### config.mk
export PLATFORM = asap7
export DESIGN_NAME = rgmii_rx_ddr_capture
export DESIGN_NICKNAME = d
export VERILOG_FILES = /design/src/rtl/rgmii_rx_ddr_capture.sv
export SDC_FILE = /design/constraint.sdc
export NUM_CORES = 1
export LEC_CHECK = 0
export ABC_AREA = 1
export ABC_CLOCK_PERIOD_IN_PS = 280
export BUFFER_PORTS_ARGS = -buffer_cell BUFx3_ASAP7_75t_R
export CELL_PAD_IN_SITES_DETAIL_PLACEMENT = 0
export CELL_PAD_IN_SITES_GLOBAL_PLACEMENT = 1
export CORE_UTILIZATION = 48
export CORNER = TC
export CTS_CLUSTER_DIAMETER = 20
export CTS_CLUSTER_SIZE = 28
export DETAILED_ROUTE_END_ITERATION = 8
export GPL_TIMING_DRIVEN = 0
export PLACE_DENSITY_LB_ADDON = 0.1
export SYNTH_ARGS = -nofsm -noshare
export SYNTH_HDL_FRONTEND = slang
export SYNTH_SLANG_ARGS = --single-unit
### constraint.sdc
# times in ps, capacitances in fF
create_clock -name rgmii_clk -period 280 [get_ports rgmii_clk]
set_input_delay 42 -clock rgmii_clk [delete_from_list [all_inputs] [get_ports rgmii_clk]]
set_output_delay 42 -clock rgmii_clk [all_outputs]
set_load 2 [all_outputs]
### src/rtl/rgmii_rx_ddr_capture.sv
// rgmii_rx_ddr_capture
//   RGMII receive front end. Captures 4-bit DDR data and DDR control from the
//   PHY on both edges of rgmii_clk, realigns them into one GMII byte per cycle
//   and decodes RX_DV / RX_ER. While the line is idle, it also tracks the PHY
//   in-band link status.
//
// Ports
//   rgmii_clk          in   1  RX clock from the PHY; both edges are used
//   rst                in   1  synchronous active-high reset (rising edge)
//   rgmii_rx_ctl       in   1  DDR control: rise = RX_DV, fall = RX_DV ^ RX_ER
//   rgmii_rxd          in   4  DDR data: rise = bits[3:0], fall = bits[7:4]
//   mac_rx_data        out  8  GMII byte
//   mac_rx_data_valid  out  1  RX_DV for mac_rx_data
//   mac_rx_error       out  1  RX_ER for mac_rx_data
//   link_up            out  1  in-band link status
//   link_speed         out  2  in-band speed (00=10M, 01=100M, 10=1000M)
//   full_duplex        out  1  in-band duplex
//
// Latency: 2 rising edges from the rising-phase sample to the output register.

module rgmii_rx_ddr_capture #(
    parameter bit INBAND_STATUS_EN = 1'b1
) (
    input  logic       rgmii_clk,
    input  logic       rst,
    input  logic       rgmii_rx_ctl,
    input  logic [3:0] rgmii_rxd,
    output logic [7:0] mac_rx_data,
    output logic       mac_rx_data_valid,
    output logic       mac_rx_error,
    output logic       link_up,
    output logic [1:0] link_speed,
    output logic       full_duplex
);

    // Capture stage
    logic [3:0] r_d_r;
    logic       r_c_r;
    logic [3:0] r_d_f;
    logic       r_c_f;
    logic       r_rst_q;

    // Alignment stage
    logic [7:0] r_byte;
    logic       r_dv;
    logic       r_er;

    // Output stage
    logic [7:0] r_out_data;
    logic       r_out_dv;
    logic       r_out_er;
    logic       r_link_up;
    logic [1:0] r_link_speed;
    logic       r_full_duplex;

    logic       w_status_beat;

    // An idle beat with matching nibbles carries the PHY in-band status.
    assign w_status_beat = !r_dv && !r_er && (r_byte[3:0] == r_byte[7:4]);

    // Reset seen on the rising edge; lets the falling-edge flops clear on
    // the following falling edge while staying in the single clock domain.
    always_ff @(posedge rgmii_clk) begin
        r_rst_q <= rst;
    end

    always_ff @(negedge rgmii_clk) begin
        if (r_rst_q) begin
            r_d_f <= '0;
            r_c_f <= 1'b0;
        end else begin
            r_d_f <= rgmii_rxd;
            r_c_f <= rgmii_rx_ctl;
        end
    end

    always_ff @(posedge rgmii_clk) begin
        if (rst) begin
            r_d_r         <= '0;
            r_c_r         <= 1'b0;
            r_byte        <= '0;
            r_dv          <= 1'b0;
            r_er          <= 1'b0;
            r_out_data    <= '0;
            r_out_dv      <= 1'b0;
            r_out_er      <= 1'b0;
            r_link_up     <= 1'b0;
            r_link_speed  <= '0;
            r_full_duplex <= 1'b0;
        end else begin
            r_d_r      <= rgmii_rxd;
            r_c_r      <= rgmii_rx_ctl;

            // Falling half of the previous cycle is the high nibble.
            r_byte     <= {r_d_f, r_d_r};
            r_dv       <= r_c_r;
            r_er       <= r_c_r ^ r_c_f;

            r_out_data <= r_byte;
            r_out_dv   <= r_dv;
            r_out_er   <= r_er;

            if (INBAND_STATUS_EN && w_status_beat) begin
                r_link_up     <= r_byte[0];
                r_link_speed  <= r_byte[2:1];
                r_full_duplex <= r_byte[3];
            end
        end
    end

    assign mac_rx_data       = r_out_data;
    assign mac_rx_data_valid = r_out_dv;
    assign mac_rx_error      = r_out_er;
    assign link_up           = r_link_up;
    assign link_speed        = r_link_speed;
    assign full_duplex       = r_full_duplex;

endmodule

==> results of run 1 <==
## final timing paths
kind / start / endpoint / slack, ps / depth (start not counted)
setup reg to reg: r_c_f / r_er / 29 / 2
hold reg to reg: r_d_r[3] / r_byte[3] / 45 / 1
hold / removal: rgmii_rxd[3] / r_d_r[3] / 6 / 2
setup / recovery: r_c_f / r_er / 29 / 2
## synth_stat cells
cell / instances
AND2x2: 12
AOI21x1: 5
BUFx2: 3
DFFHQNx1: 30
DFFLQNx1: 5
INVx1: 19
INVx2: 1
INVx5: 1
NAND3x1: 4
NAND3x2: 1
NOR2x1: 20
NOR2x2: 2
OA21x2: 1
OAI21x1: 5
XNOR2x1: 1
XNOR2x2: 1
XOR2x1: 2
## power breakdown
| group | internal (uW) | total (uW) | switching (uW) |
|---|---|---|---|
| sequential | 152 | 156 | 3.81 |
| combinational | 12.3 | 27.9 | 15.6 |
| clock | 41.0 | 87.8 | 46.8 |
## state kept, by name, summed over array words and instances, names as in the netlist
register and cells:
mac_rx_error 1, r_er 1, r_d_r 4, r_c_f 1, link_speed 2, r_rst_q 1, full_duplex 1, link_up 1
mac_rx_data_valid 1, r_d_f 4, r_c_r 1, r_dv 1, mac_rx_data 8, r_byte 8
## stage by stage
stage,setup slack [ps],cells,instance area [um^2],util (%)
after floorplan,29.5,113,17.4,-
after global placement,28.4,175,20.4,60.5
after detailed placement,26.9,175,20.4,60.5
after CTS,28.7,184,21.2,62.9
after global routing,26.8,185,21.3,63.2
final,28.7,185,21.3,63.2
## cells by family after synthesis
family,after synthesis,share of synthesized area [%]
AOI/OAI and AO/OA,11,7.29
xor gates and xnor gates,4,3.94
DFF,35,58.7
and+or+nand+nor,39,23.1
buffers and inverters,24,6.96
## routing by layer
metal	global-route usage [%]	share of wire, %
M2	7.12	38
M3	7.07	47
M4	3.33	11
M5	1.84	3.5
M6	0	0
M7	0	0
## timing repair
action,CTS,global route
endpoints found under the hold margin,1,1
hold buffers,1,1
setup buffers,0,0
resized for setup,0,0
## final cells by class
type | instances | area (um^2)
Timing Repair Buffer | 22 | 1.90
Sequential cell | 35 | 10.2
Multi-Input combinational cell | 54 | 5.98
Clock buffer | 7 | 0.685
Clock inverter | 1 | 0.0729
Tap cell | 42 | 1.22
Buffer | 3 | 0.219
Fill cell | 174 | 12.4
Inverter | 21 | 0.991
## critical path: stages, from the launching register on
cell and delay (ps):
DFFLQNx1 65, AOI21x1 15, OA21x2 23
==> metrics.txt, run 1 <==
outcome finished clean; M3 WL 81 um; synth unique cells 17; core area 33.7 um^2; DR iter-0 viols 3; worst-margin pin slew 57.5 ps; All-Layer GR Usage 3.89%; CP required 322 ps; # diodes 0; RSZ-0062 raised after global routing false; Setup CP Type register to register; pwr dens 12800 mW/mm^2; area grow syn2layout 22.3%; post-synth top area cell DFFHQNx1; Congestion Overflow GR 0; Worst Setup End Kind register; fraction of layout cells with a size suffix above 1 36.4%; worst endpoint data arrival time 293 ps; Via Count 826; Yosys top cell area share 50.3%; placer congestion estimate 0.466; largest net degree at the start of global routing 12; Rel. slew slack 82.0%; PortBufs 20; DRC viols 0; H-tree depth 2; Ys Warns 1; post-synthesis sequential area ratio 58.7%; Routed WL per cell 0.930 um; Synth area leaders DFFHQNx1 50%, NOR2x1 10%, DFFLQNx1 8.4%, AND2x2 6.0%, INVx1 4.8%; Routed Antenna Nets 0; Skew-Pair Late Insertion Delay 51 ps; IO Pins 21; die height 8.02 um; Hold Fails Final Rpt 0; vias in the first global route 774; CTS Buffer Depth 2; Mapped Area 17.4 um^2; Setup crit start kind register; CTS clk-pin slew, worst paths 31 ps; max-slew violations 0; TritonCTS buffer count 5; die area 64.3 um^2; Core Rows 21; Final Setup Violations 0; DR vias/cell 4.46; initial core utilization 51.6%; Routed Wire Length 172 um; most frequent cells in the layout 30 x DFFHQNx1, 20 x NOR2x1, 20 x BUFx3, 19 x INVx1, 12 x AND2x2; Nets 149; WL M4 19 um; worst vdd ir 3270 uV; commonest non-fill, non-tap cell in the layout DFFHQNx1; Mapped Nets 120; CTS tree built; Power Total 271 uW; Max-Cap Viols 0; WL M2 65 um; CP Max Fanout 2; syn avg cell area 0.154 um^2; HPWL Detailed 145 um; DRT Pass-1 Iters 2; Hold Worst Slack 5.59 ps; CTS root buf BUFx2; Lkg Pwr 0.0178 uW; first-pass GRT wire length 308 um; clock skew 4.29 ps; Hold Path Class input pin to register; synthesized flop and latch total 35; setup TNS 0 ps; clk sink count 35; cell count after synthesis 113; Die X 8.02 um
Power figures use the tool's default switching activity.
==> run 2: changes to the inputs <==
Settings changed: PLACE_DENSITY set to 0.82, PLACE_DENSITY_LB_ADDON 0.1 to not set.
==> run 2 against run 1 <==
  * Clock-buffer cell count stayed put
  * Via count increased by 1.9%
  * Sequential power hardly changed
  * Cell count up 1.1%
  * Register-to-register slack barely moved
  * Combinational power rose by 1%
  * Global-route usage rose by 0.28 points
  * Critical path depth did not move
  * Highest routed layer unchanged
==> metrics.txt, run 2 (synthesis results as in run 1) <==
Sw Ratio 24.7%; Post-CTS Setup Bufs 0; die area 64.3 um^2; Setup crit start kind register; Max-Cap Viols 0; Die X 8.02 um; DRC viols 0; combinational share of power 10.4%; outcome finished clean; Skew-Pair Late Insertion Delay 51 ps; Sw Pwr 67.3 uW; DR iter-0 viols 14; worst-margin pin slew 57.7 ps; Worst Setup End Kind register; Final Setup Violations 0; number of fill cells in the layout 183; initial core utilization 51.6%; area grow syn2layout 23.1%; DP Cell Count 175; CTS clk-pin slew, worst paths 32 ps; Hold Path Class input pin to register; DRT Pass-1 Iters 2; sequential share of power 57.1%; Core Rows 21; Cell Area, Placed 20.4 um^2; final core occ 63.6%; worst vdd ir 2990 uV; Hold Worst Slack 5.22 ps; internal power 205 uW; most frequent cells in the layout 30 x DFFHQNx1, 20 x NOR2x1, 20 x BUFx3, 19 x INVx1; Lkg Pwr 0.0179 uW; IO Pins 21; vias in the first global route 867; Post-Layout Cell Count 187; CP Max Fanout 2; core area 33.7 um^2; DR vias/cell 4.50; Setup CP Type register to register; # resized after CTS 0; Nets 151; CTS Buffer Depth 2; CP required 323 ps; CTS tree built; HPWL Detailed 149 um; PortBufs 20; FF-to-FF setup slack 28 ps; Via Count 842; # diodes 0; CTS root buf BUFx2; H-tree depth 2; clock skew 4.75 ps; largest net degree at the start of global routing 12; Congestion Overflow GR 0; Routed WL per cell 0.957 um; die height 8.02 um; Hold Fails Final Rpt 0; Routed Antenna Nets 0; first-pass GRT wire length 330 um; max-slew violations 0; cts hold-fix bufs 1; TritonCTS buffer count 5; clock share of power 32.5%; clk sink count 35; Rel. slew slack 82.0%; fraction of layout cells with a size suffix above 1 37.2%; worst endpoint data arrival time 295 ps; pwr dens 12700 mW/mm^2; RSZ-0062 raised after global routing false; placer congestion estimate 0.466; Final Cell Area 21.4 um^2; All-Layer GR Usage 4.16%; Routed Wire Length 179 um; commonest non-fill, non-tap cell in the layout DFFHQNx1; setup TNS 0 ps
run 2: cell count changes in the layout (fill, tap and decap cells not counted), sizes merged:
cell,previous run,this run
BUF,32,34
run 2: per-stage QoR:
step | total power (uW) | worst slack [ps]
3_3_place_gp | 189 | 28.2
3_5_place_dp | 190 | 26.0
2_1_floorplan | 183 | 29.5
4_1_cts | 274 | 27.8
6_report | 273 | 28.0
5_1_grt | 280 | 23.7
run 2: power groups by stage:
stage          registers [uW]  clock network (uW)  logic (uW)
6_report                  156                88.7        28.3
5_1_grt                   156                94.7        29.9
4_1_cts                   156                90.3        28.0
3_5_place_dp              162                   0        27.8
3_3_place_gp              162                   0        27.5
2_1_floorplan             161                   0        21.7
run 2: cell type report:
| type | count | area, um^2 | area share, % |
|---|---|---|---|
| multi-input cells | 54 | 5.98 | 27.9 |
| plain buffers | 3 | 0.219 | 1.02 |
| flip-flops and latches | 35 | 10.2 | 47.7 |
| clock buffers | 7 | 0.685 | 3.20 |
| clock inverters | 1 | 0.0729 | 0.340 |
| well taps | 42 | 1.22 | 5.72 |
| inverters | 21 | 0.991 | 4.63 |
| repair buffers | 24 | 2.04 | 9.53 |
run 2: layer usage:
layer  routed length, um  part of all wire (%)  vias to the layer above  track usage [%]
M7                     0                     0                        -                0
M6                     0                     0                        0                0
M5                     7                   3.9                        0             2.04
M4                    17                   9.5                       11             3.21
M3                    96                    54                       31             8.67
M2                    58                    32                      412             6.60
M1                     -                     -                      388                -
run 2: worst paths after layout:
path                              startpoint   endpoint  cells after the start
worst max-delay path                   r_c_f       r_er                      2
worst min-delay path            rgmii_rxd[2]   r_d_r[2]                      2
worst max register to register         r_c_f       r_er                      2
worst min register to register      r_d_r[1]  r_byte[1]                      1
run 2: worst max-delay path: stages (launching register included):
cell and delay, ps:
DFFLQNx1 66, AOI21x1 15, OA21x2 23
==> run 3: changes to the inputs <==
Settings changed: ABC_AREA 1 to not set, CORE_UTILIZATION 48 to 47, PLACE_DENSITY 0.82 to 0.8.
==> run 3 against run 2 <==
  * Clock-buffer cell count grew 1
  * Sequential share of layout area grew 2.0 points
  * Cell count shrank 4.3%
  * Non-clock buffer count grew 2
  * First-iteration DRC count shrank 43%
  * Synthesized cell count shrank 8.8%
  * Sequential power is essentially flat
  * Highest routed layer unchanged
==> metrics.txt, run 3 <==
Rel. slew slack 82.8%; Nets 143; final core occ 62.1%; CTS root buf BUFx2; vias in the first global route 770; CP max-delay cell DFFLQNx1; crit path to r_er; die area 62.4 um^2; number of fill cells in the layout 173; Ys Warns 1; FF-to-FF setup slack 16 ps; pwr dens 13000 mW/mm^2; Skew-Pair Late Insertion Delay 51 ps; Core Rows 21; outcome finished clean; clock skew 5.65 ps; Worst Setup SP r_c_f; worst r2r src r_c_f; cell count after synthesis 103; CTS clk-pin slew, worst paths 30 ps; Synth area leaders DFFHQNx1 53%, NOR2x1 10%, DFFLQNx1 8.9%, AND2x2 6.4%, INVx1 4.5%; most frequent cells in the layout 30 x DFFHQNx1, 21 x BUFx3, 19 x NOR2x1, 17 x INVx1, 14 x BUFx2; die height 7.90 um; DRT Pass-1 Iters 2; count leader, synth DFFHQNx1; Reg2Reg Capture Point r_er; RSZ-0062 raised after global routing false; Max-Cap Viols 0; PortBufs 20; DR vias/cell 4.37; fraction of registers with async set/reset 0%; worst-margin pin slew 55.0 ps; clk sink count 35; setup TNS 0 ps; Final Cell Area 20.5 um^2; HPWL Detailed 141 um; fraction of layout cells with a size suffix above 1 40.9%; # resized after CTS 0; syn avg cell area 0.159 um^2; Mapped Area 16.4 um^2; max-slew violations 0; post-synthesis sequential area ratio 62.3%; Synth Flop Type DFFHQNx1; Routed Wire Length 171 um; Setup CP Type register to register; top cells by count, synth 30 x DFFHQNx1, 19 x NOR2x1, 17 x INVx1; IO Pins 21; Via Count 783; Lkg Pwr 0.0174 uW; largest net degree at the start of global routing 12; core area 33.1 um^2; CP Max Fanout 1; initial core utilization 49.5%; Final Setup Violations 0; synth unique cells 18; Mapped Nets 110; placer congestion estimate 0.475; Die X 7.90 um; DRC viols 0; synthesized flop and latch total 35; area grow syn2layout 25.5%; Setup crit start kind register; worst vdd ir 8920 uV; dpl ws 14.8 ps; R2R cell count 2; Hold Path Class input pin to register; CTS tree built; Hold Fails Final Rpt 0; DR iter-0 viols 8; Cell Area, Placed 19.3 um^2; All-Layer GR Usage 4.26%; Routed WL per cell 0.955 um; commonest non-fill, non-tap cell in the layout DFFHQNx1; Routed Antenna Nets 0; post-synth top area cell DFFHQNx1; Critical Path, Cell by Cell XOR2x2, AND2x2; first-pass GRT wire length 307 um; Yosys top cell area share 53.4%; worst endpoint data arrival time 308 ps; TritonCTS buffer count 5; PnR worst setup slack 15.8 ps; CP required 324 ps; Congestion Overflow GR 0; Worst Setup End Kind register; H-tree depth 2; CTS Buffer Depth 2; critical path's largest stage delay 61 ps; Hold Worst Slack 5.23 ps; # diodes 0
-- run 3: changes by cell type in the layout (fill, tap and decap cells not counted), moves of 3 or more --
cell | before | now
AOI21x1 | 5 | 1
AO21x2 | 0 | 3
NAND3x1 | 4 | 0
OAI21x1 | 5 | 1
NOR3x1 | 0 | 3
-- run 3: cells by family (layout without fill, tap and decap cells) --
| logic type | after synthesis | count (layout) | synth area share, % |
|---|---|---|---|
| XOR/XNOR | 5 | 5 | 5.16 |
| AND/OR/NAND/NOR | 37 | 37 | 22.7 |
| flip-flops | 35 | 35 | 62.3 |
| AO/OA/AOI/OAI | 6 | 6 | 3.83 |
| buffers and inverters | 20 | 54 | 5.97 |
-- run 3: repair_timing --
| item | CTS | global route |
|---|---|---|
| hold endpoints to repair | 1 | 5 |
| setup buffers | 0 | 0 |
| hold buffers | 1 | 5 |
| endpoints found under the setup margin | 0 | 0 |
-- run 3: routing by layer --
metal | track usage, % | part of all wire (%) | routed length [um] | up-vias
M1 | - | - | - | 367
M7 | 0 | 0 | 0 | -
M6 | 0 | 0 | 0 | 0
M2 | 6.03 | 32 | 55 | 377
M4 | 4.41 | 14 | 24 | 11
M5 | 2.29 | 5.3 | 9 | 0
M3 | 8.51 | 49 | 83 | 28
-- run 3: worst max-delay path: cells and delay by family, from the launching register on --
kind	cells	cell delay, ps
DFF	1	61
xor gates and xnor gates	1	36
and+or+nand+nor	1	19
-- run 3: area by class of cell --
type / instances / area (um^2) / area share (%)
Timing Repair Buffer: 26 / 2.19 / 10.6
Tap cell: 42 / 1.22 / 5.96
Clock buffer: 8 / 0.758 / 3.69
Inverter: 17 / 0.744 / 3.62
Buffer: 3 / 0.233 / 1.14
Sequential cell: 35 / 10.2 / 49.7
Multi-Input combinational cell: 48 / 5.19 / 25.3
-- run 3: power breakdown --
group          switching (uW)  internal (uW)  total (uW)
Sequential               3.70            152         156
Combinational            10.4           12.6        23.1
Clock                    45.9           43.0        88.9
Total                    60.1            207         268
-- run 3: through the flow --
step	power (uW)	cells
2_1_floorplan	178	103
3_3_place_gp	183	165
3_5_place_dp	184	165
4_1_cts	268	174
5_1_grt	276	179
6_report	268	179
-- run 3: worst min path at each step --
stage	start	end	slack [ps]	cells past startpoint
final	rgmii_rxd[1]	r_d_r[1]	5	2
after global routing	rgmii_rxd[1]	r_d_r[1]	0.5	2
after CTS	rgmii_rx_ctl	r_c_r	2	2
after detailed placement	rst	r_rst_q	47	1
after global placement	rst	r_rst_q	47	1
after floorplan	rst	r_rst_q	31	0
